## src/rtl/mult_div_unit_if.sv

```systemverilog
// Operand/result bundle between the execute-stage control and mult_div_unit.
// The master side issues operations and MTHI/MTLO writes; the slave side
// (the unit itself) returns busy/done status and the HI/LO registers.
interface mult_div_unit_if #(
    parameter int DATA_WIDTH = 32
);
    logic                  start;
    logic [1:0]            op;
    logic [DATA_WIDTH-1:0] a;
    logic [DATA_WIDTH-1:0] b;
    logic                  writeHi;
    logic                  writeLo;
    logic [DATA_WIDTH-1:0] writeData;
    logic                  busy;
    logic                  done;
    logic                  divByZero;
    logic [DATA_WIDTH-1:0] hi;
    logic [DATA_WIDTH-1:0] lo;

    modport master (
        output start, op, a, b, writeHi, writeLo, writeData,
        input  busy, done, divByZero, hi, lo
    );

    modport slave (
        input  start, op, a, b, writeHi, writeLo, writeData,
        output busy, done, divByZero, hi, lo
    );
endinterface

```

## src/rtl/mult_div_unit.sv

```systemverilog
// Radix-2 iterative multiply/divide unit with HI/LO registers (MULT, MULTU,
// DIV, DIVU, MTHI, MTLO). One multiplier/quotient bit per cycle; latency is
// DATA_WIDTH+1 edges, or one edge for a divide by zero.
// Optional feature: define MULT_DIV_SIGNED_EN to make op[0] select signed
// MULT/DIV; without it op[0] is ignored and every op runs unsigned.
module mult_div_unit #(
    parameter int DATA_WIDTH = 32
) (
    input  logic              clock,
    input  logic              nReset,
    mult_div_unit_if.slave    bus
);
    localparam int W     = DATA_WIDTH;
    localparam int CNT_W = $clog2(DATA_WIDTH);
    localparam logic [CNT_W-1:0] LAST_ITER = CNT_W'(DATA_WIDTH - 1);

`ifdef MULT_DIV_SIGNED_EN
    localparam bit SIGNED_EN = 1'b1;
`else
    localparam bit SIGNED_EN = 1'b0;
`endif

    typedef enum logic [1:0] {IDLE, MUL, DIV, FIX} state_t;

    state_t             state;
    state_t             next_state;
    logic [CNT_W-1:0]   cnt;
    logic [2*W-1:0]     acc;        // MUL: {partial hi, multiplier}; DIV: {remainder, dividend/quotient}
    logic [W-1:0]       operand;    // multiplicand magnitude or divisor magnitude
    logic               neg_lo;     // negate product / quotient at FIX
    logic               neg_hi;     // negate remainder at FIX
    logic               is_div;
    logic               zero_div;
    logic [W-1:0]       hi_q;
    logic [W-1:0]       lo_q;
    logic               done_q;
    logic               dz_q;

    // Operand sign handling; folds to plain unsigned when signed ops are disabled.
    logic               signed_op;
    logic               a_neg;
    logic               b_neg;
    logic [W-1:0]       a_mag;
    logic [W-1:0]       b_mag;
    logic               b_zero;

    // Per-iteration datapath and FIX-stage sign correction.
    logic [W:0]         mul_sum;
    logic [2*W-1:0]     mul_next;
    logic [W:0]         div_shift;
    logic [W:0]         div_diff;
    logic [2*W-1:0]     div_next;
    logic [2*W-1:0]     prod_fix;
    logic [W-1:0]       quo_fix;
    logic [W-1:0]       rem_fix;

    // Operand magnitudes and sign flags derived from the live inputs.
    always_comb begin
        signed_op = SIGNED_EN & bus.op[0];
        a_neg     = signed_op & bus.a[W-1];
        b_neg     = signed_op & bus.b[W-1];
        a_mag     = a_neg ? -bus.a : bus.a;
        b_mag     = b_neg ? -bus.b : bus.b;
        b_zero    = (bus.b == '0);
    end

    // One shift-add or restoring shift-subtract step, plus FIX-stage results.
    always_comb begin
        mul_sum   = {1'b0, acc[2*W-1:W]} + {1'b0, operand};
        mul_next  = acc[0] ? {mul_sum, acc[W-1:1]}
                           : {1'b0, acc[2*W-1:W], acc[W-1:1]};
        // A borrow out of the (W+1)-bit subtract means the divisor did not fit.
        div_shift = acc[2*W-1:W-1];
        div_diff  = div_shift - {1'b0, operand};
        div_next  = div_diff[W] ? {div_shift[W-1:0], acc[W-2:0], 1'b0}
                                : {div_diff[W-1:0],  acc[W-2:0], 1'b1};
        prod_fix  = neg_lo ? -acc : acc;
        quo_fix   = neg_lo ? -acc[W-1:0]     : acc[W-1:0];
        rem_fix   = neg_hi ? -acc[2*W-1:W]   : acc[2*W-1:W];
    end

    // State register.
    // NOTE: sequential state is always assigned with <= so every flop samples
    // pre-edge values regardless of statement order.
    always_ff @(posedge clock or negedge nReset) begin
        if (!nReset) state <= IDLE;
        else         state <= next_state;
    end

    // Next-state decode and busy output.
    // NOTE: every output of this block gets a default first, so no path can
    // leave one unassigned and infer a latch.
    always_comb begin
        next_state = state;
        bus.busy   = 1'b1;
        case (state)
            IDLE: begin
                bus.busy = 1'b0;
                if (bus.start) begin
                    if (!bus.op[1]) next_state = MUL;
                    else if (b_zero) next_state = FIX;
                    else             next_state = DIV;
                end
            end
            MUL, DIV: if (cnt == LAST_ITER) next_state = FIX;
            FIX:      next_state = IDLE;
            default:  next_state = IDLE;
        endcase
    end

    // Operand capture, iteration, result write-back and MTHI/MTLO writes.
    always_ff @(posedge clock or negedge nReset) begin
        if (!nReset) begin
            cnt      <= '0;
            acc      <= '0;
            operand  <= '0;
            neg_lo   <= 1'b0;
            neg_hi   <= 1'b0;
            is_div   <= 1'b0;
            zero_div <= 1'b0;
            hi_q     <= '0;
            lo_q     <= '0;
            done_q   <= 1'b0;
            dz_q     <= 1'b0;
        end else begin
            done_q <= 1'b0;
            if (state == IDLE) begin
                if (bus.writeHi) hi_q <= bus.writeData;
                if (bus.writeLo) lo_q <= bus.writeData;
            end
            case (state)
                IDLE: begin
                    if (bus.start) begin
                        cnt      <= '0;
                        is_div   <= bus.op[1];
                        zero_div <= bus.op[1] & b_zero;
                        neg_lo   <= a_neg ^ b_neg;
                        if (bus.op[1]) begin
                            operand <= b_mag;
                            neg_hi  <= a_neg;
                            // Divide by zero reports the raw dividend in HI.
                            acc     <= b_zero ? {{W{1'b0}}, bus.a} : {{W{1'b0}}, a_mag};
                        end else begin
                            operand <= a_mag;
                            neg_hi  <= 1'b0;
                            acc     <= {{W{1'b0}}, b_mag};
                        end
                    end
                end
                MUL: begin
                    acc <= mul_next;
                    cnt <= cnt + 1'b1;
                end
                DIV: begin
                    acc <= div_next;
                    cnt <= cnt + 1'b1;
                end
                FIX: begin
                    done_q <= 1'b1;
                    dz_q   <= zero_div;
                    if (zero_div) begin
                        hi_q <= acc[W-1:0];
                        lo_q <= '1;
                    end else if (is_div) begin
                        hi_q <= rem_fix;
                        lo_q <= quo_fix;
                    end else begin
                        hi_q <= prod_fix[2*W-1:W];
                        lo_q <= prod_fix[W-1:0];
                    end
                end
                default: ;
            endcase
        end
    end

    assign bus.done      = done_q;
    assign bus.divByZero = dz_q;
    assign bus.hi        = hi_q;
    assign bus.lo        = lo_q;
endmodule

```

## src/flat_wrapper.sv

```systemverilog
// flat-port wrapper written by rule: the top's interface ports become plain ports
module mult_div_unit_flat 
#(
    parameter int DATA_WIDTH = 32
)
  (clock, nReset, bus_start, bus_op, bus_a, bus_b, bus_writeHi, bus_writeLo, bus_writeData, bus_busy, bus_done, bus_divByZero, bus_hi, bus_lo);
  mult_div_unit_if #(.DATA_WIDTH(DATA_WIDTH)) bus_i ();
  input  logic clock;
  input  logic nReset;
  input wire logic [$bits(bus_i.start)-1:0] bus_start;
  input wire logic [$bits(bus_i.op)-1:0] bus_op;
  input wire logic [$bits(bus_i.a)-1:0] bus_a;
  input wire logic [$bits(bus_i.b)-1:0] bus_b;
  input wire logic [$bits(bus_i.writeHi)-1:0] bus_writeHi;
  input wire logic [$bits(bus_i.writeLo)-1:0] bus_writeLo;
  input wire logic [$bits(bus_i.writeData)-1:0] bus_writeData;
  output wire logic [$bits(bus_i.busy)-1:0] bus_busy;
  output wire logic [$bits(bus_i.done)-1:0] bus_done;
  output wire logic [$bits(bus_i.divByZero)-1:0] bus_divByZero;
  output wire logic [$bits(bus_i.hi)-1:0] bus_hi;
  output wire logic [$bits(bus_i.lo)-1:0] bus_lo;
  assign bus_i.start = bus_start;
  assign bus_i.op = bus_op;
  assign bus_i.a = bus_a;
  assign bus_i.b = bus_b;
  assign bus_i.writeHi = bus_writeHi;
  assign bus_i.writeLo = bus_writeLo;
  assign bus_i.writeData = bus_writeData;
  assign bus_busy = bus_i.busy;
  assign bus_done = bus_i.done;
  assign bus_divByZero = bus_i.divByZero;
  assign bus_hi = bus_i.hi;
  assign bus_lo = bus_i.lo;
  mult_div_unit #(.DATA_WIDTH(DATA_WIDTH)) u_core (.clock(clock), .nReset(nReset), .bus(bus_i));
endmodule
```

## config.mk

```make
export PLATFORM = ihp-sg13g2
export DESIGN_NAME = mult_div_unit_flat
export DESIGN_NICKNAME = d
export VERILOG_FILES = /design/src/rtl/mult_div_unit_if.sv /design/src/rtl/mult_div_unit.sv /design/src/flat_wrapper.sv
export SDC_FILE = /design/constraint.sdc
export NUM_CORES = 1
export LEC_CHECK = 0
export BUFFER_PORTS_ARGS = -buffer_cell sg13g2_buf_2
export CAP_MARGIN = 0
export CORE_UTILIZATION = 24
export DETAILED_ROUTE_END_ITERATION = 16
export SYNTH_ARGS = -nofsm -noshare
export SYNTH_HDL_FRONTEND = slang
export SYNTH_SLANG_ARGS = --single-unit
```

## constraint.sdc

```tcl
create_clock -name clock -period 2.25 [get_ports clock]
set_input_delay 0.3375 -clock clock [delete_from_list [all_inputs] [get_ports clock]]
set_output_delay 0.3375 -clock clock [all_outputs]
set_load 0.02 [all_outputs]
```

==> impl_results.html <==
<table>
<tr><th>Metric</th><th>Value</th></tr>
<tr><th colspan="2">Flow run</th></tr>
<tr><td>Max-cap viol count</td><td>0</td></tr>
<tr><th colspan="2">Power and ir drop</th></tr>
<tr><td>Sw Ratio</td><td>0.384</td></tr>
<tr><td>Total leakage power</td><td>4780 nW</td></tr>
<tr><td>Internal power</td><td>14.2 mW</td></tr>
<tr><td>Power share of the combinational group</td><td>0.503</td></tr>
<tr><td>Pwr per Cell Area</td><td>772 nW/µm²</td></tr>
<tr><td>Maximum ir drop on the vdd rail</td><td>0.0120 V</td></tr>
<tr><td>Reg power frac</td><td>0.305</td></tr>
<tr><td>Clock share of power</td><td>0.192</td></tr>
<tr><td>Switching component of the power</td><td>8.84 mW</td></tr>
<tr><th colspan="2">Timing</th></tr>
<tr><td>Max-fanout violation count</td><td>1</td></tr>
<tr><td>Fmax</td><td>445 MHz</td></tr>
<tr><td>Final setup violation count</td><td>0</td></tr>
<tr><td>Slew at the pin with the worst max-slew slack</td><td>0.474 ns</td></tr>
<tr><td>Ratio of final minimum period to clock period</td><td>1.00</td></tr>
<tr><td>Skew final</td><td>0.00876 ns</td></tr>
<tr><td>Setup repair after global routing missed its margin</td><td>true</td></tr>
<tr><td>Relative max-transition margin</td><td>0.811</td></tr>
<tr><td>Minimum clock period after layout</td><td>2.25 ns</td></tr>
<tr><td>Final total negative setup slack</td><td>0 ns</td></tr>
<tr><td>Pins Over Slew Limit</td><td>0</td></tr>
<tr><td>Number of hold violations in the final report</td><td>0</td></tr>
<tr><th colspan="2">Logic synthesis</th></tr>
<tr><td>Post-synth top area share</td><td>0.332</td></tr>
<tr><td>Portion of the post-synthesis area used by sequential elements</td><td>0.332</td></tr>
<tr><td>Avg Synthesized Cell Area</td><td>13.3 µm²</td></tr>
<tr><td>Post-synthesis cell type count</td><td>39</td></tr>
<tr><td>Synthesized flop and latch total</td><td>170</td></tr>
<tr><td>Cells taking the most area after synthesis</td><td>dfrbpq_1, o21ai_1, nand2_1</td></tr>
<tr><td>Post-Synthesis Cell Area</td><td>25100 µm²</td></tr>
<tr><td>Synth warnings</td><td>1</td></tr>
<tr><td>Syn nets</td><td>1994</td></tr>
<tr><td>Count of mapped cells out of synthesis</td><td>1891</td></tr>
<tr><td>Leading area contributor after synthesis</td><td>dfrbpq_1</td></tr>
<tr><th colspan="2">Route</th></tr>
<tr><td>Number of violations reported at the end of detailed-routing iteration 0</td><td>755</td></tr>
<tr><td>DR vias/cell</td><td>6.16</td></tr>
<tr><td>First drt pass iteration count</td><td>4</td></tr>
<tr><td>Sum of routed wire length over all layers</td><td>67100 µm</td></tr>
<tr><td>Antenna-violating nets left</td><td>0</td></tr>
<tr><td>Routed via count</td><td>13900</td></tr>
<tr><td>Routed wirelength normalized by instance count</td><td>29.8 µm</td></tr>
<tr><td>DRC errors left</td><td>0</td></tr>
<tr><th colspan="2">Setup path</th></tr>
<tr><td>Arrival time at the worst endpoint</td><td>2.40 ns</td></tr>
<tr><td>Worst setup EP type</td><td>register</td></tr>
<tr><td>Largest delay contributor family on the critical path</td><td>compound AO/OA/AOI/OAI gates</td></tr>
<tr><td>Element type at the critical path start</td><td>register</td></tr>
<tr><td>Cells traversed along the worst timing path</td><td>buf_1 &gt; nand2_1 &gt; a221oi_1 &gt; nand3b_1 &gt; a221oi_1 &gt; buf_2 &gt; a21o_2 &gt; a221oi_1 &gt; buf_1 &gt; o21ai_1 &gt; buf_2 &gt; and3_2 &gt; nand3_1 &gt; xor2_1 &gt; o21ai_1</td></tr>
<tr><td>Worst path buffer plus inverter count</td><td>4</td></tr>
<tr><td>Crit path max fanout</td><td>8</td></tr>
<tr><td>Required @ worst endpoint</td><td>2.41 ns</td></tr>
<tr><td>Type of the worst setup path</td><td>reg2reg</td></tr>
<tr><td>Crit-path max cell delay</td><td>0.21 ns</td></tr>
<tr><td>Crit path max-delay cell type</td><td>and3_2</td></tr>
<tr><td>Cell repeated most along the worst path</td><td>a221oi_1</td></tr>
<tr><th colspan="2">Clock network</th></tr>
<tr><td>TritonCTS clock tree</td><td>built</td></tr>
<tr><td>H-tree Lvls</td><td>5</td></tr>
<tr><td>Clock sink count</td><td>170</td></tr>
<tr><td>Clock transition at the registers of the reported paths</td><td>0.02 ns</td></tr>
<tr><td>Number of hold buffers added after CTS</td><td>0</td></tr>
<tr><td>CTS buffer count</td><td>49</td></tr>
<tr><td>Largest buffer count on any clock path</td><td>3</td></tr>
<tr><td>Clock Latency Late Sink</td><td>0.29 ns</td></tr>
<tr><td>Clock root cell</td><td>buf_16</td></tr>
<tr><th colspan="2">Outcome</th></tr>
<tr><td>Failing checks</td><td>fanout limit</td></tr>
<tr><td>Result of the run</td><td>finished with violations</td></tr>
<tr><th colspan="2">Global routing</th></tr>
<tr><td>Total overflow reported by the global router</td><td>0</td></tr>
<tr><td>Antenna violations before repair</td><td>2</td></tr>
<tr><td>Largest net degree at the start of global routing</td><td>17</td></tr>
<tr><td>Overall fraction of global-route tracks in use</td><td>0.0656</td></tr>
<tr><td>Vias in the first global route</td><td>13600</td></tr>
<tr><td>Global-route wire length before repair</td><td>96900 µm</td></tr>
<tr><th colspan="2">Placement</th></tr>
<tr><td>Placed wire-length estimate</td><td>55000 µm</td></tr>
<tr><td>Count of port buffers added during placement</td><td>168</td></tr>
<tr><td>GP Congestion</td><td>0.464</td></tr>
<tr><th colspan="2">Cells and area</th></tr>
<tr><td>Number of filler cells placed in the layout</td><td>7056</td></tr>
<tr><td># diodes</td><td>0</td></tr>
<tr><td>Final Util</td><td>0.288</td></tr>
<tr><td>Nets</td><td>2346</td></tr>
<tr><td>Share of cells above drive strength 1</td><td>0.148</td></tr>
<tr><td>Relative area change from synthesis to final layout</td><td>19.0%</td></tr>
<tr><th colspan="2">Die</th></tr>
<tr><td># IOs</td><td>170</td></tr>
<tr><td>Die X</td><td>358 µm</td></tr>
<tr><td>Die ar.</td><td>128000 µm²</td></tr>
<tr><td>Starting Density</td><td>0.242</td></tr>
<tr><td>Rows</td><td>85</td></tr>
<tr><td>Total core area</td><td>104000 µm²</td></tr>
<tr><td>Taps Inserted</td><td>0</td></tr>
<tr><td>Die height</td><td>358 µm</td></tr>
<tr><th colspan="2">Worst hold path</th></tr>
<tr><td>Class of the most critical hold timing path</td><td>reg2reg</td></tr>
</table>
final timing paths:
kind                            cells after the start                        endpoint                           from  slack [ns]
worst max register to register                     15      u_core.acc[45]$_DFFE_PN0P_     u_core.acc[43]$_DFFE_PN0P_      0.0009
worst min register to register                      2   u_core.bus.hi[26]$_DFFE_PN0P_  u_core.bus.hi[26]$_DFFE_PN0P_        0.28
min in group asynchronous                           1      u_core.acc[62]$_DFFE_PN0P_                         nReset        0.40
worst max-delay path                               15      u_core.acc[45]$_DFFE_PN0P_     u_core.acc[43]$_DFFE_PN0P_      0.0009
worst min-delay path                                2   u_core.bus.hi[26]$_DFFE_PN0P_  u_core.bus.hi[26]$_DFFE_PN0P_        0.28
max in group asynchronous                           4  u_core.operand[17]$_DFFE_PN0P_                         nReset        1.24
metrics by stage:
step / cell area (µm²) / setup slack, ns / cells / hold WS [ns] / power [mW]
2_1_floorplan: 25100 / 0.0683 / 1891 / 0.306 / 15.0
3_3_place_gp: 27000 / -0.0774 / 2171 / 0.271 / 17.7
3_5_place_dp: 27000 / -0.116 / 2171 / 0.276 / 17.7
4_1_cts: 29400 / 0.00991 / 2238 / 0.258 / 22.4
6_report: 29800 / 0.000903 / 2251 / 0.278 / 23.0
5_1_grt: 29800 / -0.156 / 2251 / 0.265 / 24.4
worst min-delay path, delay by kind of cell, from the launching register on:
kind	cells	cell delay, ns
AND/OR/NAND/NOR	1	0.03
flip-flops	1	0.17
AO/OA/AOI/OAI	1	0.04
layout make-up:
cell class | instances | area, µm² | share of cell area
Clock buffer | 49 | 2220 | 0.0745
Sequential cell | 170 | 8340 | 0.280
Clock inverter | 10 | 54.4 | 0.00183
Inverter | 49 | 278 | 0.00931
Multi-Input combinational cell | 1440 | 14400 | 0.484
Timing Repair Buffer | 533 | 4490 | 0.151
registers in the layout (all words and copies together) (netlist names):
register	count
u_core.acc	64
u_core.zero_div	1
u_core.operand	32
u_core.bus.hi	32
u_core.cnt	5
u_core.bus.done	1
u_core.state	2
u_core.bus.lo	32
u_core.bus.divByZero	1
kinds of logic (layout without fill, tap and decap cells):
family,count (synthesis),in the layout,synth area share
AND/OR/NAND/NOR,690,690,0.236
buffers and inverters,281,641,0.0976
XOR/XNOR,112,112,0.0649
AO/OA/AOI/OAI,574,574,0.221
multiplexers,64,64,0.0479
flip-flops,170,170,0.332
power by group through the flow:
stage               Sequential [mW]  Clock [mW]  Combinational, mW
CTS                            7.00        4.43               11.0
finish                         7.02        4.42               11.6
global placement               6.99           0               10.7
detailed placement             7.01           0               10.7
floorplan                      6.75           0               8.23
global route                   7.15        4.56               12.7
layer usage:
metal	part of all wire	routed length [µm]	global-route usage	vias up
Metal5	0.00095	64	0	-
Metal4	0.025	1710	0.000165	9
Metal3	0.55	37100	0.131	307
Metal2	0.42	28200	0.130	6286
Metal1	-	-	-	7271
cells in the mapped netlist:
| cell | n |
|---|---|
| and2_1 | 43 |
| and3_2 | 1 |
| nand2b_1 | 101 |
| inv_1 | 45 |
| xor2_1 | 21 |
| nand3b_1 | 9 |
| and4_1 | 4 |
| a21o_2 | 1 |
| inv_2 | 4 |
| nor2b_2 | 2 |
| nor4_1 | 17 |
| buf_4 | 28 |
| buf_1 | 151 |
| nor4_2 | 6 |
| buf_16 | 2 |
| a21oi_1 | 109 |
| a21oi_2 | 1 |
| nand3_1 | 26 |
| or4_1 | 5 |
| nor2_1 | 104 |
| nor2_2 | 16 |
| a221oi_1 | 39 |
| a21o_1 | 14 |
| mux2_1 | 62 |
| o21ai_1 | 376 |
| nor3_2 | 1 |
| nand4_1 | 15 |
| xnor2_1 | 91 |
| mux4_1 | 2 |
| buf_2 | 43 |
| nand2_1 | 254 |
| nor3_1 | 22 |
| dfrbpq_1 | 170 |
| or2_1 | 21 |
| a22oi_1 | 34 |
| buf_8 | 8 |
| and3_1 | 6 |
| or3_1 | 6 |
| nor2b_1 | 31 |
cells in the final DEF (no fill, tap or decap), types with 21 or more instances in the layout:
master,n
a21oi_1,105
a221oi_1,39
a22oi_1,34
and2_1,43
buf_1,318
buf_16,53
buf_2,201
dfrbpq_1,163
inv_1,53
mux2_1,62
nand2_1,249
nand2b_1,99
nand3_1,26
nor2_1,96
nor2_2,24
nor2b_1,28
o21ai_1,376
xnor2_1,91
xor2_1,21
repair_timing:
action | CTS | global route
pin swaps | 9 | 56
setup endpoints to repair | 31 | 33
gates resized for setup | 12 | 54
setup buffers | 8 | 14
hold endpoints to repair | 0 | 0
(Power assumes the default switching activity.)
